Note: the PDK is modified. The flow below ran on ASAP7 with modified .lib files, in which the cells' delays, pin capacitances and power were randomly rescaled. The results are therefore not those of the original ASAP7. The other PDK files (.lef, .gds, wire RC) are unchanged.

==> src/rtl/mem_arbiter.sv <==
// mem_arbiter: arbitrates fetch and data ports onto one unified memory, with starvation guard and watchdog.
module mem_arbiter #(
  parameter int STARVE_LIMIT = 4,
  parameter int TIMEOUT = 64
) (
  input  logic        clk,
  input  logic        reset,
  input  logic        if_req,
  input  logic [31:0] if_addr,
  output logic [31:0] if_rdata,
  output logic        if_ready,
  input  logic        dm_rd_en,
  input  logic        dm_wr_en,
  input  logic [31:0] dm_addr,
  input  logic [31:0] dm_wdata,
  output logic [31:0] dm_rdata,
  output logic        dm_ready,
  output logic        mem_req,
  output logic        mem_we,
  output logic [31:0] mem_addr,
  output logic [31:0] mem_wdata,
  input  logic [31:0] mem_rdata,
  input  logic        mem_ack,
  output logic        err
);
  localparam int SW = $clog2(STARVE_LIMIT + 2);
  localparam int WW = $clog2(TIMEOUT + 1);
  typedef enum logic [1:0] {IDLE, BUSY_D, BUSY_I, DONE} state_t;
  state_t state;
  logic [SW-1:0] streak;
  logic [WW-1:0] wd;
  logic dm_any, force_if, timeout;
  assign dm_any = dm_rd_en | dm_wr_en;
  assign force_if = if_req && (streak >= SW'(STARVE_LIMIT));
  assign timeout = wd == WW'(TIMEOUT - 1);
  always_ff @(posedge clk) begin
    if (!reset) begin
      state <= IDLE;
      streak <= '0;
      wd <= '0;
      mem_req <= 1'b0;
      mem_we <= 1'b0;
      mem_addr <= '0;
      mem_wdata <= '0;
      if_rdata <= '0;
      dm_rdata <= '0;
      if_ready <= 1'b0;
      dm_ready <= 1'b0;
      err <= 1'b0;
    end else begin
      if_ready <= 1'b0;
      dm_ready <= 1'b0;
      case (state)
        IDLE:
          if (dm_any && !force_if) begin
            state <= BUSY_D;
            mem_req <= 1'b1;
            mem_we <= dm_wr_en;
            mem_addr <= dm_addr;
            mem_wdata <= dm_wdata;
            wd <= '0;
            if (if_req) streak <= streak + SW'(1);
          end else if (if_req) begin
            state <= BUSY_I;
            mem_req <= 1'b1;
            mem_we <= 1'b0;
            mem_addr <= if_addr;
            wd <= '0;
            streak <= '0;
          end
        BUSY_D, BUSY_I:
          if (mem_ack || timeout) begin
            // a timed-out transaction still completes, returning zero data
            state <= DONE;
            mem_req <= 1'b0;
            if (!mem_ack) err <= 1'b1;
            if (state == BUSY_I) begin
              if_ready <= 1'b1;
              if_rdata <= mem_ack ? mem_rdata : '0;
            end else begin
              dm_ready <= 1'b1;
              if (!mem_we) dm_rdata <= mem_ack ? mem_rdata : '0;
            end
          end else begin
            wd <= wd + WW'(1);
          end
        default: state <= IDLE;
      endcase
    end
  end
endmodule

==> config.mk <==
export PLATFORM = asap7
export DESIGN_NAME = mem_arbiter
export DESIGN_NICKNAME = d
export VERILOG_FILES = /design/src/rtl/mem_arbiter.sv
export SDC_FILE = /design/constraint.sdc
export NUM_CORES = 1
export LEC_CHECK = 0
export ABC_CLOCK_PERIOD_IN_PS = 420
export BUFFER_PORTS_ARGS = -buffer_cell BUFx3_ASAP7_75t_R
export CORE_ASPECT_RATIO = 1.4
export CORE_MARGIN = 3
export CORE_UTILIZATION = 48
export CORNER = WC
export DETAILED_ROUTE_END_ITERATION = 8
export GPL_ROUTABILITY_DRIVEN = 1
export PLACE_DENSITY = 0.9
export SLEW_MARGIN = 0
export SYNTH_ARGS = -nofsm -noshare
export SYNTH_HDL_FRONTEND = slang
export SYNTH_SLANG_ARGS = --single-unit
export WC_NLDM_LIB_FILES = /design/modified/asap7sc7p5t_AO_RVT_SS_nldm_211120.lib /design/modified/asap7sc7p5t_INVBUF_RVT_SS_nldm_220122.lib /design/modified/asap7sc7p5t_OA_RVT_SS_nldm_211120.lib /design/modified/asap7sc7p5t_SIMPLE_RVT_SS_nldm_211120.lib /design/modified/asap7sc7p5t_SEQ_RVT_SS_nldm_220123.lib
==> constraint.sdc <==
# times in ps, capacitances in fF
create_clock -name clk -period 420 [get_ports clk]
set_input_delay 42 -clock clk [delete_from_list [all_inputs] [get_ports clk]]
set_output_delay 42 -clock clk [all_outputs]
set_load 2 [all_outputs]
==> asap7_excerpts/config.mk <==
# From asap7/config.mk (excerpt)
# A value set with ?= is a default, which the design's own settings replace.
export DONT_USE_CELLS          = *x1p*_ASAP7* *xp*_ASAP7*
export DONT_USE_CELLS          += SDF* ICG*
export IO_PLACER_H             ?= M4
export IO_PLACER_V             ?= M5
export MIN_ROUTING_LAYER       ?= M2
export MIN_CLK_ROUTING_LAYER   ?= M4
export MAX_ROUTING_LAYER       ?= M7
==> asap7_excerpts/tech.lef <==
# From asap7/lef/asap7_tech_1x_201209.lef (excerpt)
LAYER M1
  TYPE ROUTING ;
  DIRECTION VERTICAL ;
  PITCH 0.036 ;
  WIDTH 0.018 ;
END M1
LAYER M2
  TYPE ROUTING ;
  DIRECTION HORIZONTAL ;
  WIDTH 0.018 ;
  PITCH 0.045 0.036 ;
END M2
LAYER M3
  TYPE ROUTING ;
  DIRECTION VERTICAL ;
  PITCH 0.036 ;
  WIDTH 0.018 ;
END M3
LAYER M4
  TYPE ROUTING ;
  DIRECTION HORIZONTAL ;
  PITCH 0.048 ;
  WIDTH 0.024 ;
END M4
LAYER M5
  TYPE ROUTING ;
  DIRECTION VERTICAL ;
  PITCH 0.048 ;
  WIDTH 0.024 ;
END M5
LAYER M6
  TYPE ROUTING ;
  DIRECTION HORIZONTAL ;
  PITCH 0.064 ;
  WIDTH 0.032 ;
END M6
LAYER M7
  TYPE ROUTING ;
  DIRECTION VERTICAL ;
  PITCH 0.064 ;
  WIDTH 0.032 ;
  TYPE ROUTING ;
  DIRECTION VERTICAL ;
END M7
# From asap7/lef/asap7sc7p5t_28_R_1x_220121a.lef (excerpt)
SITE asap7sc7p5t
  CLASS CORE ;
  SIZE 0.054 BY 0.270 ;
END asap7sc7p5t
==> asap7_excerpts/setRC.tcl <==
# From asap7/setRC.tcl (excerpt)
# Resistance in kohm and capacitance in fF, per um of wire. Final timing uses extracted values instead.
set_layer_rc -layer M2 -resistance 4.62311E-02 -capacitance 1.84542E-01
set_layer_rc -layer M3 -resistance 3.63251E-02 -capacitance 1.53955E-01
set_layer_rc -layer M4 -resistance 2.03083E-02 -capacitance 1.89434E-01
set_layer_rc -layer M5 -resistance 1.93005E-02 -capacitance 1.71593E-01
set_layer_rc -layer M6 -resistance 1.18619E-02 -capacitance 1.76146E-01
set_layer_rc -layer M7 -resistance 1.25311E-02 -capacitance 1.47030E-01
set_wire_rc -signal -resistance 3.23151E-02 -capacitance 1.73323E-01
set_wire_rc -clock -resistance 5.13971E-02 -capacitance 1.44549E-01
==> asap7_excerpts/modified/cells.lib <==
/* modified .lib: these are not the original PDK's values */
/* An excerpt, not the whole library; the values are the modified ones that the flow read. It holds,
   for a selection of cell families, the type with the most instances after synthesis of run 1. It
   also covers part of the worst setup path after layout of run 1. Delay tables are given for some
   arcs of that path, cut to the rows and columns near its slews and loads. Further tables are
   examples, with their first few index points only. All files have the units and conditions of the
   first. Other cells, attributes and tables are omitted. */
/* /design/modified/asap7sc7p5t_AO_RVT_SS_nldm_211120.lib (modified) */
library (asap7sc7p5t_AO_RVT_SS_nldm_211120) {
  delay_model : table_lookup;
  capacitive_load_unit (1,ff);
  leakage_power_unit : "1pW";
  time_unit : "1ps";
  voltage_unit : "1V";
  input_threshold_pct_fall : 50;
  input_threshold_pct_rise : 50;
  nom_voltage : 0.63;
  output_threshold_pct_fall : 50;
  output_threshold_pct_rise : 50;
  slew_lower_threshold_pct_fall : 10;
  slew_lower_threshold_pct_rise : 10;
  slew_upper_threshold_pct_fall : 90;
  slew_upper_threshold_pct_rise : 90;
  lu_table_template (delay_template_7x7_x1) {
    variable_1 : input_net_transition;
    variable_2 : total_output_net_capacitance;
  }
  cell (AOI211x1_ASAP7_75t_R) {
    area : 0.17496;
    leakage_power () {
      value : 1311.57;
    }
    pin (Y) {
      direction : output;
      function : "(!A1 * !B * !C) + (!A2 * !B * !C)";
      timing () {
        related_pin : "A1";
        timing_sense : negative_unate;
        timing_type : combinational;
        cell_rise (delay_template_7x7_x1) {
          index_1 ("5, 10");
          index_2 ("0.72, 1.44");
          values ( \
            "17.2832, 23.3176", \
            "18.5081, 24.5473" \
          );
        }
      }
    }
    pin (A1) {
      direction : input;
      capacitance : 0.715087;
      rise_capacitance : 0.712646;
      fall_capacitance : 0.715087;
    }
    pin (A2) {
      direction : input;
      capacitance : 0.79229;
      rise_capacitance : 0.783359;
      fall_capacitance : 0.79229;
    }
    pin (B) {
      direction : input;
      capacitance : 0.770909;
      rise_capacitance : 0.762699;
      fall_capacitance : 0.770909;
    }
    pin (C) {
      direction : input;
      capacitance : 0.850144;
      rise_capacitance : 0.850144;
      fall_capacitance : 0.847465;
    }
  }
}
/* /design/modified/asap7sc7p5t_INVBUF_RVT_SS_nldm_220122.lib (modified) */
library (asap7sc7p5t_INVBUF_RVT_SS_nldm_211120) {
  lu_table_template (delay_template_7x7_x1) {
    variable_1 : input_net_transition;
    variable_2 : total_output_net_capacitance;
  }
  power_lut_template (power_template_7x7_x1) {
    variable_1 : input_transition_time;
    variable_2 : total_output_net_capacitance;
  }
  cell (BUFx2_ASAP7_75t_R) {
    area : 0.0729;
    leakage_power () {
      value : 999.527;
    }
    pin (Y) {
      direction : output;
      function : "A";
      internal_power () {
        related_pin : "A";
        rise_power (power_template_7x7_x1) {
          index_1 ("5, 10, 20");
          index_2 ("1.44, 2.88, 5.76");
          values ( \
            "0.0848991, 0.088766, 0.0917922", \
            "0.0837254, 0.0874628, 0.0905212", \
            "0.0811431, 0.0843101, 0.087539" \
          );
        }
      }
    }
    pin (A) {
      direction : input;
      capacitance : 0.48624;
      rise_capacitance : 0.48624;
      fall_capacitance : 0.48612;
    }
  }
  cell (BUFx6f_ASAP7_75t_R) {
    area : 0.1458;
    pin (Y) {
      direction : output;
      function : "A";
      timing () {
        related_pin : "A";
        timing_sense : positive_unate;
        timing_type : combinational;
        cell_fall (delay_template_7x7_x1) {
          index_1 ("20, 40");
          index_2 ("5.76, 11.52");
          values ( \
            "35.0898, 41.2435", \
            "42.6149, 48.7363" \
          );
        }
      }
    }
    pin (A) {
      direction : input;
      capacitance : 1.07447;
      rise_capacitance : 1.07447;
      fall_capacitance : 1.0733;
    }
  }
  cell (INVx1_ASAP7_75t_R) {
    area : 0.04374;
    leakage_power () {
      value : 650.585;
    }
    pin (Y) {
      direction : output;
      function : "!A";
      timing () {
        related_pin : "A";
        timing_sense : negative_unate;
        timing_type : combinational;
        cell_rise (delay_template_7x7_x1) {
          index_1 ("5, 10");
          index_2 ("0.72, 1.44");
          values ( \
            "12.42, 18.2791", \
            "14.6319, 20.5314" \
          );
        }
      }
    }
    pin (A) {
      direction : input;
      capacitance : 0.451437;
      rise_capacitance : 0.451437;
      fall_capacitance : 0.450927;
    }
  }
}
/* /design/modified/asap7sc7p5t_OA_RVT_SS_nldm_211120.lib (modified) */
library (asap7sc7p5t_OA_RVT_SS_nldm_211120) {
  lu_table_template (delay_template_7x7_x1) {
    variable_1 : input_net_transition;
    variable_2 : total_output_net_capacitance;
  }
  power_lut_template (power_template_7x7_x1) {
    variable_1 : input_transition_time;
    variable_2 : total_output_net_capacitance;
  }
  cell (OA21x2_ASAP7_75t_R) {
    area : 0.10206;
    leakage_power () {
      value : 1272.8;
    }
    pin (Y) {
      direction : output;
      function : "(A1 * B) + (A2 * B)";
      timing () {
        related_pin : "A1";
        timing_sense : positive_unate;
        timing_type : combinational;
        cell_fall (delay_template_7x7_x1) {
          index_1 ("10, 20, 40");
          index_2 ("1.44, 2.88");
          values ( \
            "57.8928, 66.0418", \
            "61.4271, 69.6005", \
            "68.7364, 76.8559" \
          );
        }
      }
      internal_power () {
        related_pin : "B";
        when : "(!A1 * A2)";
        rise_power (power_template_7x7_x1) {
          index_1 ("5, 10, 20");
          index_2 ("1.44, 2.88");
          values ( \
            "0.0770862, 0.0804726", \
            "0.0760077, 0.0792747", \
            "0.074186, 0.0771445" \
          );
        }
      }
    }
    pin (A1) {
      direction : input;
      capacitance : 0.333453;
      rise_capacitance : 0.330415;
      fall_capacitance : 0.333453;
    }
    pin (A2) {
      direction : input;
      capacitance : 0.352901;
      rise_capacitance : 0.352901;
      fall_capacitance : 0.352394;
    }
    pin (B) {
      direction : input;
      capacitance : 0.345545;
      rise_capacitance : 0.345545;
      fall_capacitance : 0.341606;
    }
  }
  cell (OA31x2_ASAP7_75t_R) {
    area : 0.2187;
    pin (Y) {
      direction : output;
      function : "(A1 * B1) + (A2 * B1) + (A3 * B1)";
      timing () {
        related_pin : "A3";
        timing_sense : positive_unate;
        timing_type : combinational;
        cell_fall (delay_template_7x7_x1) {
          index_1 ("20, 40");
          index_2 ("1.44, 2.88, 5.76");
          values ( \
            "61.7129, 70.0554, 83.6392", \
            "70.0192, 78.3158, 91.9132" \
          );
        }
      }
    }
    pin (A1) {
      direction : input;
      capacitance : 0.533748;
      rise_capacitance : 0.527279;
      fall_capacitance : 0.533748;
    }
    pin (A2) {
      direction : input;
      capacitance : 0.536516;
      rise_capacitance : 0.531547;
      fall_capacitance : 0.536516;
    }
    pin (A3) {
      direction : input;
      capacitance : 0.652659;
      rise_capacitance : 0.652659;
      fall_capacitance : 0.650618;
    }
    pin (B1) {
      direction : input;
      capacitance : 0.303003;
      rise_capacitance : 0.303003;
      fall_capacitance : 0.299297;
    }
  }
}
/* /design/modified/asap7sc7p5t_SIMPLE_RVT_SS_nldm_211120.lib (modified) */
library (asap7sc7p5t_SIMPLE_RVT_SS_nldm_211120) {
  lu_table_template (delay_template_7x7_x1) {
    variable_1 : input_net_transition;
    variable_2 : total_output_net_capacitance;
  }
  cell (AND2x2_ASAP7_75t_R) {
    area : 0.08748;
    leakage_power () {
      value : 1693.85;
    }
    pin (Y) {
      direction : output;
      function : "(A * B)";
      timing () {
        related_pin : "A";
        timing_sense : positive_unate;
        timing_type : combinational;
        cell_rise (delay_template_7x7_x1) {
          index_1 ("5, 10, 20");
          index_2 ("1.44, 2.88");
          values ( \
            "25.4984, 30.6112", \
            "26.7834, 31.8936", \
            "29.1439, 34.2382" \
          );
        }
      }
    }
    pin (A) {
      direction : input;
      capacitance : 0.290872;
      rise_capacitance : 0.290872;
      fall_capacitance : 0.28415;
    }
    pin (B) {
      direction : input;
      capacitance : 0.318752;
      rise_capacitance : 0.318427;
      fall_capacitance : 0.318752;
    }
  }
  cell (NAND2x1_ASAP7_75t_R) {
    area : 0.08748;
    leakage_power () {
      value : 734.328;
    }
    pin (Y) {
      direction : output;
      function : "(!A) + (!B)";
      timing () {
        related_pin : "A";
        timing_sense : negative_unate;
        timing_type : combinational;
        cell_rise (delay_template_7x7_x1) {
          index_1 ("5, 10, 20");
          index_2 ("0.72, 1.44");
          values ( \
            "19.1722, 25.2514", \
            "21.2781, 27.4095", \
            "25.8092, 31.9034" \
          );
        }
      }
    }
    pin (A) {
      direction : input;
      capacitance : 0.795413;
      rise_capacitance : 0.795413;
      fall_capacitance : 0.767481;
    }
    pin (B) {
      direction : input;
      capacitance : 0.795022;
      rise_capacitance : 0.794943;
      fall_capacitance : 0.795022;
    }
  }
  cell (NOR2x1_ASAP7_75t_R) {
    area : 0.08748;
    leakage_power () {
      value : 730.366;
    }
    pin (Y) {
      direction : output;
      function : "(!A * !B)";
      timing () {
        related_pin : "A";
        timing_sense : negative_unate;
        timing_type : combinational;
        cell_rise (delay_template_7x7_x1) {
          index_1 ("5, 10, 20");
          index_2 ("0.72, 1.44");
          values ( \
            "14.0841, 18.7807", \
            "15.7326, 20.464", \
            "18.5862, 23.353" \
          );
        }
      }
    }
    pin (A) {
      direction : input;
      capacitance : 0.667546;
      rise_capacitance : 0.648295;
      fall_capacitance : 0.667546;
    }
    pin (B) {
      direction : input;
      capacitance : 0.678514;
      rise_capacitance : 0.678514;
      fall_capacitance : 0.677291;
    }
  }
  cell (OR3x1_ASAP7_75t_R) {
    area : 0.08748;
    leakage_power () {
      value : 1057.53;
    }
    pin (Y) {
      direction : output;
      function : "(A) + (B) + (C)";
    }
    pin (A) {
      direction : input;
      capacitance : 0.455819;
      rise_capacitance : 0.455819;
      fall_capacitance : 0.455204;
    }
    pin (B) {
      direction : input;
      capacitance : 0.424049;
      rise_capacitance : 0.418576;
      fall_capacitance : 0.424049;
    }
    pin (C) {
      direction : input;
      capacitance : 0.424482;
      rise_capacitance : 0.417067;
      fall_capacitance : 0.424482;
    }
  }
  cell (OR5x1_ASAP7_75t_R) {
    area : 0.11664;
    pin (Y) {
      direction : output;
      function : "(A) + (B) + (C) + (D) + (E)";
      timing () {
        related_pin : "C";
        timing_sense : positive_unate;
        timing_type : combinational;
        cell_fall (delay_template_7x7_x1) {
          index_1 ("20, 40, 80");
          index_2 ("1.44, 2.88, 5.76");
          values ( \
            "71.0189, 81.2966, 97.968", \
            "74.1519, 84.4371, 101.056", \
            "80.1767, 90.4439, 107.023" \
          );
        }
      }
    }
    pin (A) {
      direction : input;
      capacitance : 0.400938;
      rise_capacitance : 0.400938;
      fall_capacitance : 0.39921;
    }
    pin (B) {
      direction : input;
      capacitance : 0.360833;
      rise_capacitance : 0.355657;
      fall_capacitance : 0.360833;
    }
    pin (C) {
      direction : input;
      capacitance : 0.359551;
      rise_capacitance : 0.352813;
      fall_capacitance : 0.359551;
    }
    pin (D) {
      direction : input;
      capacitance : 0.360613;
      rise_capacitance : 0.352677;
      fall_capacitance : 0.360613;
    }
    pin (E) {
      direction : input;
      capacitance : 0.391486;
      rise_capacitance : 0.382729;
      fall_capacitance : 0.391486;
    }
  }
  cell (XNOR2x2_ASAP7_75t_R) {
    area : 0.16038;
    leakage_power () {
      value : 1475.98;
    }
    pin (Y) {
      direction : output;
      function : "(A * B) + (!A * !B)";
      timing () {
        related_pin : "A";
        timing_sense : positive_unate;
        timing_type : combinational;
        when : "B";
        cell_rise (delay_template_7x7_x1) {
          index_1 ("5, 10, 20");
          index_2 ("1.44, 2.88");
          values ( \
            "31.5814, 37.4097", \
            "32.892, 38.7224", \
            "35.4752, 41.2949" \
          );
        }
      }
    }
    pin (A) {
      direction : input;
      capacitance : 0.748819;
      rise_capacitance : 0.748143;
      fall_capacitance : 0.748819;
    }
    pin (B) {
      direction : input;
      capacitance : 0.712797;
      rise_capacitance : 0.712797;
      fall_capacitance : 0.642128;
    }
  }
}
/* /design/modified/asap7sc7p5t_SEQ_RVT_SS_nldm_220123.lib (modified) */
library (asap7sc7p5t_SEQ_RVT_SS_nldm_220123) {
  lu_table_template (delay_template_7x7) {
    variable_1 : input_net_transition;
    variable_2 : total_output_net_capacitance;
  }
  power_lut_template (passive_power_template_7x1) {
    variable_1 : input_transition_time;
  }
  cell (DFFHQNx1_ASAP7_75t_R) {
    area : 0.2916;
    leakage_power () {
      value : 2361.18;
    }
    pin (QN) {
      direction : output;
      function : "IQN";
      timing () {
        related_pin : "CLK";
        timing_sense : non_unate;
        timing_type : rising_edge;
        cell_fall (delay_template_7x7) {
          index_1 ("10, 20, 40");
          index_2 ("0.72, 1.44, 2.88");
          values ( \
            "68.6335, 76.6883, 89.3866", \
            "72.1437, 80.1985, 92.8876", \
            "78.7704, 86.8213, 99.5133" \
          );
        }
      }
    }
    pin (CLK) {
      direction : input;
      capacitance : 0.41984;
      rise_capacitance : 0.419773;
      fall_capacitance : 0.41984;
      internal_power () {
        when : "(!D * !QN)";
        fall_power (passive_power_template_7x1) {
          index_1 ("5, 10, 20");
          values ( \
            "0.379094, 0.377327, 0.373886" \
          );
        }
      }
    }
    pin (D) {
      direction : input;
      capacitance : 0.493242;
      rise_capacitance : 0.493242;
      fall_capacitance : 0.487538;
    }
    ff (IQN,IQNN) {
      clocked_on : "CLK";
      next_state : "!D";
    }
  }
}
(results with the modified .lib)
Word level (Yosys, flattened, before mapping):

Index checks and enable logic that the tools add are counted.
Widths: inputs -> output; s select.

* word-level logic and storage cells: 65
* input bits: 134
* flip-flop bits (word level): 145
* output and inout port bits: 133

* magnitude comparators: 1
* bitwise gates (word level): 4
* reductions and logical operators: 18
* equal/unequal tests: 6
* add/subtract/negate cells: 2
* multiplexer cells: 22

Operators by type and width (number)
* $mux 32: 3
* $mux 7: 3
* $reduce_and 3->1: 5
* $pmux 7 s2: 1
* $mux 3: 3
* $reduce_and 2->1: 4
* $add 7x1->7 const B: 1
* $eq 7x6->1 const B: 1
* $mux 1: 7
* $mux 2: 3
* $ne 2x2->1 const B: 2
* $pmux 2 s2: 1
* $reduce_and 4->1: 1
* $reduce_bool 2->1: 2
* $add 3x1->3 const B: 1
* $ge 3x3->1 const B: 1
* $ne 3x3->1 const B: 1
* $not 1->1: 3
* $eq 2x1->1 const B: 1
* $eq 2x2->1 const B: 1
* $logic_and 1x1->1: 2
* $logic_not 2->1: 1
* $pmux 1 s2: 1
* $reduce_or 2->1: 1
* other kinds (3): 3

Logic depth before layout (Yosys ltp):

Gate-level depths: netlist of run 1.

* word-level depth: 6
* depth in mapped cells: 8
* mapped depth without buffers: 4

Least setup slack after synthesis of run 1:

No wires, ideal clock.

* kind: register to register
* start point: register wd[0]
* end point: register wd[6]
* period minus slack after synthesis: 486.6 ps
* path buffers: 4
* required time: 393.0 ps
* arrival time: 459.6 ps
* cell stages (with the launch flop): 9
* path slack: -66.6 ps
* setup time: 27.0 ps
* cell sequence: DFFHQNx1 > BUFx4f > OR5x1 > OA31x2 > BUFx6f > BUFx2 > AOI21x1 > OA211x2 > BUFx2

* word-level cells in the longest chain between the ends: 4
* elaborated cells on any way between the ends: 7
* classes of those cells: add/sub (1); eq/ne (2); mux (2); reduce/logical (2)

RTL lines
* start: declaration: RTL line 31 `logic [WW-1:0] wd;`
* start signal: assignment: RTL line 85 `wd <= wd + WW'(1);`
* branches (longest 4 deep; another with $add 7x1->7)

Several ways; the timed one is not identified. The select of a mux whose other input is x is not followed.
A chain may end at the register's enable or synchronous reset.

Worst setup path after layout of run 1:

* start point: register wd[2]
* end point: register if_rdata[17]

* word-level cells in the longest chain between the ends: 3

RTL lines
* $eq 7x6->1: RTL line 35 `assign timeout = wd == WW'(TIMEOUT - 1);`
* $logic_or 1x1->1: RTL line 72 `if (mem_ack || timeout) begin`
* $reduce_and 3->1 (no line)
* end signal: assignment: RTL line 79 `if_rdata <= mem_ack ? mem_rdata : '0;`
* end: declaration: RTL line 10 `output logic [31:0] if_rdata,`

Every way passes these cells.

Use of the excerpt's cells after synthesis of run 1:

Cells by type
* INVx1: number 213, total area 9.317 sq um
* BUFx2: number 176, total area 12.830 sq um
* DFFHQNx1: number 145, total area 42.282 sq um
* OA21x2: number 112, total area 11.431 sq um
* AND2x2: number 71, total area 6.211 sq um
* NAND2x1: number 38, total area 3.324 sq um
* AOI211x1: number 37, total area 6.474 sq um
* OA31x2: number 33, total area 7.217 sq um
* NOR2x1: number 7, total area 0.612 sq um
* OR3x1: number 5, total area 0.437 sq um
* BUFx6f: number 2, total area 0.292 sq um
* OR5x1: number 2, total area 0.233 sq um
* XNOR2x2: number 1, total area 0.160 sq um
* types not in the excerpt (12): number 123, total area 15.222 sq um
* all cells: number 965, total area 116.042 sq um

Worst setup path after layout of run 1, arc by arc:

Loads are pin plus wire capacitance. Wire resistance can move a delay away from a plain table lookup.

* kind: register to register
* launch clock arrival: 133.9 ps

Arcs
* DFFHQNx1: pins CLK -> QN, transitions rise -> fall, input wire delay 0.0 ps, input transition 23.9 ps, fanout 2, load capacitance 1.35 fF, cell delay 80.4 ps
* OR5x1: pins C -> Y, transitions fall -> fall, input wire delay 0.1 ps, input transition 37.4 ps, fanout 2, load capacitance 1.45 fF, cell delay 73.8 ps
* OA31x2: pins A3 -> Y, transitions fall -> fall, input wire delay 0.1 ps, input transition 31.5 ps, fanout 2, load capacitance 2.22 fF, cell delay 70.9 ps
* BUFx6f: pins A -> Y, transitions fall -> fall, input wire delay 0.1 ps, input transition 37.9 ps, fanout 5, load capacitance 8.64 fF, cell delay 44.6 ps
* BUFx6f: pins A -> Y, transitions fall -> fall, input wire delay 0.6 ps, input transition 25.1 ps, fanout 14, load capacitance 8.20 fF, cell delay 39.3 ps
* OA21x2: pins A1 -> Y, transitions fall -> fall, input wire delay 0.8 ps, input transition 24.1 ps, fanout 1, load capacitance 0.35 fF, cell delay 56.7 ps
* OA21x2: pins A1 -> Y, transitions fall -> fall, input wire delay 0.0 ps, input transition 21.7 ps, fanout 1, load capacitance 0.78 fF, cell delay 58.3 ps

* arrival time: 559.8 ps
* required time: 543.4 ps
* path slack: -16.4 ps

(results with the modified .lib)
==> flow_summary_export.csv, run 1 <==
group,metric,value,unit
sta,worst_slack,-16.4,ps
sta,fmax,2290,MHz
power,power.net_switching,0.000224,W
finish,nets,1354,
worst_setup_path,worstSetupStartpointType,"register",
cts,cts_buffers,17,
worst_setup_path,crit_arrival,560,ps
cts,clockRootBuffer,"BUFx4",
global_route,grt-ovfl-total,0,
power,power_frac_clock,30.0,%
synthesis,synth_area_per_cell,0.120,um2
synthesis,synth_async_sr_flop_share,0,%
power,max-vdd-ir-drop,0.00218,V
power,leakage,1310,nW
sta,fin_crit,436,ps
detailed_routing,final_antenna_net_count,0,
floorplanning,die_area,467,um2
synthesis,synth_area,116,um2
floorplanning,initial_core_util,49.1,%
worst_setup_path,r2r_end,"if_rdata[17]",
cts,tritoncts,"done",
detailed_routing,wl_per_cell,2.40,um
finish,antennaDiodeCount,0,
power,power,0.000708,W
worst_setup_path,worstSetupPathType,"reg2reg",
detailed_routing,drt_wl_total,3270,um
floorplanning,rows,67,
sta,max_slew_margin,50.7,%
global_route,grt_max_degree,56,
detailed_routing,drc,0,
sta,worst_pin_slew,158,ps
sta,finalSetupTns,-733,ps
detailed_routing,via_per_inst,6.61,
worst_setup_path,r2r_cells,6,
worst_setup_path,r2r_slack,-16,ps
power,switching_share,31.6,%
sta,drv_slew,0,
worst_setup_path,cp_max_fo,14,
power,seq_power_share,44.7,%
worst_setup_path,reg2reg_from,"wd[2]",
power,power_density,4800,nW/um2
min_path,min_path_type,"in2reg",
synthesis,ys_top_cells_by_area,"DFFHQNx1, BUFx2, OA21x2",
finish,drive_above_1_share,59.4,%
global_route,grt_use_total,8.24,%
global_route,grt_first_pass_wirelength,4830,um
placement,gp_congestion,0.556,
synthesis,synth_ff_type,"DFFHQNx1",
sta,period_share,104,%
cts,cts_max_level,4,
floorplanning,pin_count,267,
detailed_routing,drt_iter0_drc,250,
placement,io_buffers,266,
worst_setup_path,cp.depth,6,
detailed_routing,vias,9012,
cts,cts.reportedPaths.clkPinSlew,26,ps
synthesis,synth_cell_type_count,25,
worst_setup_path,cp_top_family,"compound AO/OA/AOI/OAI gates",
worst_setup_path,worstSetupStartpoint,"wd[2]",
synthesis,synth_cells,965,
sta,whs,4.57,ps
worst_setup_path,path_cells,"OR5x1 > OA31x2 > BUFx6f > BUFx6f > OA21x2 > OA21x2",
detailed_routing,first_pass_iters,7,
worst_setup_path,cp.required,543,ps
global_route,grt_pass1_vias,8663,
placement,dp.final_hpwl,2340,um
synthesis,ys_ff_latch,145,
run_status,violations,"negative setup slack",
synthesis,ys_seq_area_share,36.4,%
synthesis,ys_top_cells_by_count,"INVx1, BUFx2, DFFHQNx1",
synthesis,synth_area_leader_cell,"DFFHQNx1",
synthesis,syn-num-nets,1099,
finish,area_growth,27.1,%
cts,clk_latency,134,ps
floorplanning,die-height,24.4,um
worst_setup_path,cpPeakStageDelay,80,ps
power,p_int,0.000483,W
synthesis,synthDominantCellAreaShare,36.4,%
sta,rsz0062_at_grt,"true",
flow_run,drv_cap,0,
sta,hold_viol_final,0,
synthesis,synth.most_common_cell,"INVx1",
run_status,status,"finished with violations",
worst_setup_path,endpoint,"if_rdata[17]",
synthesis,yosysWarnings,1,
floorplanning,core,236,um2
worst_setup_path,cp.buffers_inverters,2,
sta,finalSetupViolations,59,
floorplanning,die_x,19.1,um
worst_setup_path,critPathSlowestCell,"DFFHQNx1",
cts,cts.sinks,145,
sta,finalClockSkew,7.53,ps
worst_setup_path,endpoint_kind,"register",
power,combPwrFrac,25.2,%
cts,cts_buffer_depth,2,
## layout by cell type, fill, tap and decap left out
master,instances
AO221x2,1
AOI21x1,6
XOR2x2,1
AOI221x1,1
AO32x1,1
DFFHQNx1,145
BUFx10,17
AOI211x1,37
AND4x1,2
INVx1,213
BUFx3,291
OAI21x1,1
AND3x1,5
BUFx6f,16
AO21x1,2
OA31x2,33
OR3x1,5
INVx2,4
BUFx12f,2
BUFx2,105
OA211x2,67
NOR2x1,7
BUFx24,1
BUFx4f,1
AO221x1,33
AND2x2,71
XNOR2x2,1
NAND2x1,38
BUFx4,1
OR4x1,1
OA21x2,112
OR5x1,2
INVx3,7
## worst min-delay path by stage
stage	start	slack, ps	end	cells after the start
finish	dm_addr[14]	5	mem_addr[14]	5
global route	dm_addr[14]	0.4	mem_addr[14]	5
CTS	dm_addr[7]	0.5	mem_addr[7]	5
detailed placement	err	73	err	1
global placement	err	72	err	1
floorplan	mem_ack	55	err	2
## per-layer routing
metal	vias to the layer above	share of wire (%)	wire length, um	GRT usage [%]
M6	0	0	0	0
M2	4544	29	951	14.3
M3	733	47	1530	16.7
M1	3545	-	-	-
M5	0	7.8	256	3.82
M7	-	0	0	0
M4	190	16	533	5.63
## flip-flops by register name (all words and copies together) (netlist names)
name and cells:
dm_rdata 32, dm_ready 1, err 1, if_rdata 32, if_ready 1, mem_addr 32
mem_req 1, mem_wdata 32, mem_we 1, state 2, streak 3, wd 7
## worst min-delay path, stage by stage
cell	delay, ps
BUFx3	23
INVx1	12
AO221x1	20
OA211x2	50
AOI211x1	14
## timing repair
action                     in CTS  in global routing
gates resized for setup        12                  4
setup endpoints to repair      65                 71
setup buffers                   6                  4
hold buffers                  101                  4
pin swaps                       0                  7
hold endpoints to repair      131                  4
gates cloned                    3                  0
## kinds of logic after synthesis
| group | Yosys count | synth area share [%] |
|---|---|---|
| buf+inv | 393 | 19.5 |
| compound gates | 294 | 33.8 |
| simple gates | 131 | 9.96 |
| flops | 145 | 36.4 |
| xor+xnor | 2 | 0.276 |
## area by class of cell
| class | instances | area (um2) |
|---|---|---|
| Fill cell | 977 | 89.0 |
| Clock inverter | 11 | 0.700 |
| Sequential cell | 145 | 42.3 |
| Inverter | 213 | 9.36 |
| Tap cell | 134 | 3.91 |
| Timing Repair Buffer | 416 | 36.3 |
| Multi-Input combinational cell | 427 | 51.1 |
| Clock buffer | 18 | 3.81 |
## per-stage QoR
stage | setup WS [ps] | instances | util (%) | instance area (um2)
after CTS | -13.0 | 1356 | 62.0 | 147
final | -16.4 | 1364 | 62.4 | 147
after floorplan | -56.8 | 965 | - | 117
after global routing | -29.5 | 1364 | 62.4 | 147
after global placement | 1.92 | 1217 | 56.4 | 133
after detailed placement | -5.16 | 1217 | 56.4 | 133
## power groups by stage
| stage | clock network (W) | logic [W] | registers [W] |
|---|---|---|---|
| floorplan | 0 | 0.000120 | 0.000323 |
| global placement | 0 | 0.000163 | 0.000325 |
| detailed placement | 0 | 0.000165 | 0.000325 |
| CTS | 0.000215 | 0.000178 | 0.000317 |
| global route | 0.000227 | 0.000190 | 0.000318 |
| finish | 0.000213 | 0.000179 | 0.000317 |
Power figures use the tool's default switching activity.
==> run 2: changes to the inputs <==
--- a/config.mk
+++ b/config.mk
@@ -5,6 +5,7 @@
 export SDC_FILE = /design/constraint.sdc
 export NUM_CORES = 1
 export LEC_CHECK = 0
+export ABC_AREA = 1
 export ABC_CLOCK_PERIOD_IN_PS = 420
 export BUFFER_PORTS_ARGS = -buffer_cell BUFx3_ASAP7_75t_R
 export CORE_ASPECT_RATIO = 1.4
@@ -13,7 +14,7 @@
 export CORNER = WC
 export DETAILED_ROUTE_END_ITERATION = 8
 export GPL_ROUTABILITY_DRIVEN = 1
-export PLACE_DENSITY = 0.9
+export PLACE_DENSITY = 0.91
 export SLEW_MARGIN = 0
 export SYNTH_ARGS = -nofsm -noshare
 export SYNTH_HDL_FRONTEND = slang
(results with the modified .lib)
==> run 2 against run 1 <==
The flow now finishes without violations. Count of clock-buffer cells in the layout up 2. Synthesized area down 7.2%. First-iteration DRC count down 29%. Global-route usage up 1.3 points. Maximum frequency up 7.4%. Non-clock buffer count up 148. Hold slack better by 1.0 ps. Register-to-register slack better by 30 ps. Critical path type unchanged.
==> flow_summary_export.csv, run 2 <==
group,metric,value,unit
synthesis,synth_ff_type,"DFFHQNx1",
floorplanning,die-height,23.7,um
synthesis,ys_top_cells_by_count,"INVx1, AOI21x1, DFFHQNx1",
sta,max_slew_margin,40.4,%
global_route,grt_first_pass_wirelength,5330,um
sta,fin_crit,406,ps
cts,clk_latency,134,ps
cts,tritoncts,"done",
synthesis,syn-num-nets,1068,
detailed_routing,vias,9950,
synthesis,synth_cell_type_count,23,
worst_setup_path,crit_arrival,519,ps
synthesis,synth_area,108,um2
sta,drv_slew,0,
sta,rsz0062_at_grt,"false",
cts,cts.reportedPaths.clkPinSlew,25,ps
finish,area_growth,47.0,%
worst_setup_path,critPathSlowestCell,"DFFHQNx1",
cts,cts_buffer_depth,2,
placement,io_buffers,266,
synthesis,synth.most_common_cell,"INVx1",
global_route,grt_max_degree,42,
cts,cts.sinks,145,
placement,dp.final_hpwl,2400,um
sta,finalSetupViolations,0,
floorplanning,die_x,18.7,um
worst_setup_path,cp_top_family,"buffers and inverters",
worst_setup_path,path_cells,"BUFx3 > NOR2x2 > INVx2 > AND2x2 > NOR2x2 > BUFx6f > AOI21x1 > INVx1 > AND2x2",
worst_setup_path,worstSetupPathType,"reg2reg",
finish,layout_commonest_cell,"BUFx3",
worst_setup_path,r2r_slack,14,ps
global_route,grt-ovfl-total,0,
synthesis,ys_ff_latch,145,
worst_setup_path,worstSetupStartpointType,"register",
min_path,min_path_type,"in2reg",
cts,clockRootBuffer,"BUFx4",
power,leakage,1480,nW
min_path,hold_start,"mem_rdata[17]",
placement,gp_congestion,0.548,
global_route,grt_use_total,9.56,%
finish,drive_above_1_share,46.4,%
detailed_routing,first_pass_iters,4,
sta,finalSetupTns,0,ps
synthesis,synth_area_leader_cell,"DFFHQNx1",
finish,final_cell_mix,"BUFx3, BUFx2, INVx1, AOI21x1, DFFHQNx1",
worst_setup_path,endpoint_kind,"register",
cts,cts_max_level,4,
power,max-vdd-ir-drop,0.00350,V
worst_setup_path,r2r_end,"dm_rdata[30]",
detailed_routing,drc,0,
worst_setup_path,cp_max_fo,12,
worst_setup_path,cp.buffers_inverters,4,
floorplanning,die_area,443,um2
detailed_routing,wl_per_cell,2.23,um
sta,worst_pin_slew,191,ps
sta,fmax,2460,MHz
detailed_routing,via_per_inst,6.25,
worst_setup_path,r2r_cells,9,
worst_setup_path,cp.required,533,ps
finish,multi_input_area,51.8,um2
cts,cts.repair.resized,0,
finish,layout.area.seq,42.3,um2
synthesis,yosysWarnings,1,
floorplanning,core,218,um2
floorplanning,pin_count,267,
global_route,grt_pass1_vias,9722,
finish,nets,1585,
worst_setup_path,reg2reg_from,"state[1]",
sta,whs,5.59,ps
sta,finalClockSkew,7.99,ps
sta,hold_viol_final,0,
synthesis,synth_cells,934,
detailed_routing,final_antenna_net_count,0,
sta,period_share,96.8,%
min_path,min_to,"dm_rdata[17]",
detailed_routing,drt_iter0_drc,177,
synthesis,synthDominantCellAreaShare,39.3,%
finish,fillers,927,
floorplanning,initial_core_util,49.3,%
power,power_density,8510,nW/um2
detailed_routing,drt_wl_total,3560,um
worst_setup_path,cpPeakStageDelay,94,ps
min_path,min_path_cells,5,
synthesis,ys_seq_area_share,39.3,%
cts,cts_buffers,17,
synthesis,synth_async_sr_flop_share,0,%
flow_run,drv_cap,0,
synthesis,synth_area_per_cell,0.115,um2
synthesis,ys_top_cells_by_area,"DFFHQNx1, AOI21x1, AO21x1",
floorplanning,rows,64,
power,power,0.00135,W
finish,antennaDiodeCount,0,
run_status,status,"complete, no violations",
-- run 2: cell count changes after synthesis, sizes merged, moves of 36 or more --
cell / before / now
AOI21: 6 / 146
AO21: 2 / 131
BUF: 180 / 66
OA21: 112 / 1
NOR2: 7 / 87
OA211: 67 / 0
AOI211: 37 / 1
-- run 2: what timing repair did --
action                                  4_1_cts  5_1_grt
setup buffers                                 0        2
endpoints found under the hold margin       135       20
hold buffers                                248       12
endpoints found under the setup margin        0       30
-- run 2: area by class of cell --
| type | instances | share of cell area [%] |
|---|---|---|
| clock buffers | 20 | 2.95 |
| clock inverters | 12 | 0.663 |
| inverters | 192 | 5.38 |
| multi-input cells | 531 | 32.7 |
| flip-flops and latches | 145 | 26.7 |
| well taps | 128 | 2.36 |
| repair buffers | 564 | 29.2 |
-- run 2: stage by stage --
step	utilization (%)	std cells	cell area, um2	worst slack, ps
2_1_floorplan	-	934	108	7.01
3_3_place_gp	61.2	1298	134	38.9
3_5_place_dp	61.2	1298	134	31.4
4_1_cts	72.1	1578	157	6.68
5_1_grt	72.5	1592	158	2.15
6_report	72.5	1592	158	13.6
-- run 2: worst register-to-register path, stage delays in order, from the launching register on --
cell and delay [ps]:
DFFHQNx1 94, BUFx3 44, NOR2x2 22, INVx2 24, AND2x2 39, NOR2x2 40, BUFx6f 55, AOI21x1 21
INVx1 21, AND2x2 27
-- run 2: logic make-up (layout without fill, tap and decap cells) --
logic type / after synthesis / in the layout / share of synthesized area (%)
compound gates: 287 / 287 / 27.7
xor+xnor: 1 / 1 / 0.149
buf+inv: 258 / 788 / 12.6
flops: 145 / 145 / 39.3
simple gates: 243 / 243 / 20.2
-- run 2: how the worst max path moves through the flow --
| stage | start | slack [ps] | cells past startpoint | endpoint |
|---|---|---|---|---|
| floorplan | wd[0] | 7 | 8 | dm_rdata[0] |
| global placement | state[1] | 39 | 7 | mem_wdata[14] |
| detailed placement | state[1] | 31 | 7 | mem_wdata[15] |
| CTS | state[1] | 7 | 8 | mem_addr[31] |
| global route | state[1] | 2 | 9 | dm_rdata[30] |
| finish | state[1] | 14 | 9 | dm_rdata[30] |
-- run 2: power breakdown --
part	leakage, nW	switching, W	internal (W)
registers	291	0.0000379	0.000386
logic	1120	0.000384	0.000284
clock network	68.2	0.000128	0.000127
-- run 2: metal layers --
metal,vias up,GRT usage [%],routed length [um]
M1,3904,-,-
M2,5105,16.5,1030
M3,788,18.8,1630
M4,149,7.64,642
M5,2,4.13,247
M6,2,0,0
M7,-,0,0
==> run 3: changes to the inputs <==
--- a/config.mk
+++ b/config.mk
@@ -7,14 +7,14 @@
 export LEC_CHECK = 0
 export ABC_AREA = 1
 export ABC_CLOCK_PERIOD_IN_PS = 420
-export BUFFER_PORTS_ARGS = -buffer_cell BUFx3_ASAP7_75t_R
 export CORE_ASPECT_RATIO = 1.4
 export CORE_MARGIN = 3
-export CORE_UTILIZATION = 48
+export CORE_UTILIZATION = 57
 export CORNER = WC
 export DETAILED_ROUTE_END_ITERATION = 8
+export DONT_BUFFER_PORTS = 1
 export GPL_ROUTABILITY_DRIVEN = 1
-export PLACE_DENSITY = 0.91
+export PLACE_DENSITY = 0.9
 export SLEW_MARGIN = 0
 export SYNTH_ARGS = -nofsm -noshare
 export SYNTH_HDL_FRONTEND = slang
(results with the modified .lib)
==> run 3 against run 2 <==
Critical path depth decreased by 1. Register-to-register slack got worse by 4 ps. Global-route usage decreased by 0.34 points. Sequential power increased by 1%. Setup slack got worse by 4.4 ps. Maximum frequency decreased by 1.1%. Die area decreased by 11%. Via count decreased by 1.3%. Wire length increased by 7.5%. Combinational power decreased by 5.2%. Clock skew increased by 0.91 ps. Count of clock-buffer cells in the layout unchanged. Critical path type unchanged.
==> flow_summary_export.csv, run 3 (synthesized netlist as in run 2, its figures left out) <==
group,metric,value,unit
detailed_routing,drt_wl_total,3820,um
finish,antennaDiodeCount,0,
min_path,min_path_type,"in2reg",
cts,clk_latency,135,ps
global_route,grt-ovfl-total,0,
min_path,min_to,"dm_rdata[18]",
worst_setup_path,crit_top_cell,"AND2x2",
sta,fin_crit,411,ps
worst_setup_path,crit_arrival,524,ps
sta,whs,7.39,ps
floorplanning,die-height,22.3,um
global_route,grt_first_pass_wirelength,4520,um
detailed_routing,wl_per_cell,2.57,um
placement,io_buffers,0,
finish,nets,1487,
detailed_routing,vias,9822,
floorplanning,die_area,392,um2
global_route,grt_max_degree,71,
floorplanning,initial_core_util,58.5,%
worst_setup_path,cpPeakStageDelay,117,ps
worst_setup_path,r2r_end,"mem_wdata[1]",
worst_setup_path,cp.required,533,ps
sta,period_share,97.8,%
cts,cts_buffer_depth,2,
worst_setup_path,r2r_cells,8,
worst_setup_path,cp_max_fo,35,
global_route,grt_use_total,9.23,%
detailed_routing,drc,0,
detailed_routing,first_pass_iters,4,
global_route,grt_pass1_vias,8171,
placement,dp_cells,1017,
worst_setup_path,worstSetupStartpointType,"register",
sta,worst_pin_slew,271,ps
placement,placedInstanceArea,109,um2
finish,area_growth,38.5,%
sta,hold_viol_final,0,
sta,drv_slew,0,
cts,cts_buffers,17,
finish,fin_cells,1484,
floorplanning,core,184,um2
cts,tritoncts,"done",
floorplanning,rows,59,
worst_setup_path,worstSetupPathType,"reg2reg",
detailed_routing,via_per_inst,6.62,
floorplanning,die_x,17.6,um
placement,dp.final_hpwl,2200,um
placement,gp_congestion,0.547,
worst_setup_path,path_cells,"NAND2x1 > INVx2 > AND2x2 > BUFx10 > NOR2x1 > AO21x1 > BUFx2 > AND2x2",
worst_setup_path,cp.buffers_inverters,3,
min_path,hold_start,"mem_rdata[18]",
power,power,0.00136,W
finish,layout_commonest_cell,"BUFx2",
finish,finalInstanceArea,149,um2
worst_setup_path,r2r_slack,9,ps
finish,final_cell_mix,"BUFx2, INVx1, AOI21x1, DFFHQNx1, AO21x1",
placement,pre_cts_ws,24.1,ps
cts,cts_max_level,4,
power,max-vdd-ir-drop,0.00417,V
sta,max_slew_margin,15.2,%
worst_setup_path,endpoint_kind,"register",
power,leakage,1300,nW
sta,fmax,2430,MHz
run_status,status,"complete, no violations",
worst_setup_path,reg2reg_from,"state[1]",
finish,drive_above_1_share,42.9,%
detailed_routing,final_antenna_net_count,0,
power,power_density,9090,nW/um2
detailed_routing,drt_iter0_drc,193,
sta,finalSetupViolations,0,
min_path,min_path_cells,5,
cts,clockRootBuffer,"BUFx4",
cts,cts.sinks,145,
sta,worst_slack,9.24,ps
floorplanning,pin_count,267,
worst_setup_path,cp_top_family,"simple AND/OR/NAND/NOR gates",
cts,cts.reportedPaths.clkPinSlew,27,ps
sta,finalClockSkew,8.90,ps
flow_run,drv_cap,0,
worst_setup_path,critPathSlowestCell,"DFFHQNx2",
[run 3: repair_timing]
item                       in CTS  in global routing
hold buffers                  211                219
resized for setup               0                  4
setup endpoints to repair       0                 26
hold endpoints to repair      144                 84
setup buffers                   0                  5
[run 3: cell type report]
class                           count  area (um2)
Tap cell                          118        3.44
Multi-Input combinational cell    531        51.9
Clock buffer                       20        4.68
Inverter                          192        8.53
Fill cell                         650        34.9
Timing Repair Buffer              466        35.2
Clock inverter                     12        3.21
Sequential cell                   145        42.3
[run 3: worst max-delay path by stage]
| stage | from | end | slack [ps] | cells past startpoint |
|---|---|---|---|---|
| global placement | state[1] | mem_addr[10] | 34 | 7 |
| floorplan | wd[0] | dm_rdata[0] | 7 | 8 |
| CTS | state[1] | mem_wdata[21] | 7 | 8 |
| detailed placement | state[1] | dm_rdata[0] | 24 | 7 |
| finish | state[1] | mem_wdata[1] | 9 | 8 |
| global route | state[1] | mem_wdata[1] | -3 | 8 |
[run 3: layer usage]
metal / wire, um / GRT usage (%)
M2: 1050 / 15.6
M3: 1810 / 17.7
M4: 670 / 8.22
M5: 290 / 4.10
M6: 3 / 0
M7: 0 / 0
[run 3: power by group]
group / switching (W) / internal, W / leakage, nW
clock network: 0.000151 / 0.000141 / 88.2
logic: 0.000385 / 0.000248 / 920
registers: 0.0000444 / 0.000385 / 291
[run 3: per-stage QoR]
stage | utilization, % | setup TNS, ps
6_report | 81.1 | 0
5_1_grt | 81.1 | -6.90
4_1_cts | 72.0 | 0
3_5_place_dp | 59.4 | 0
3_3_place_gp | 59.4 | 0
2_1_floorplan | - | 0
[run 3: tightest hold or removal path, stage by stage]
cell,delay (ps)
BUFx2,24
AND2x2,25
BUFx2,33
NAND2x1,25
AOI21x1,13
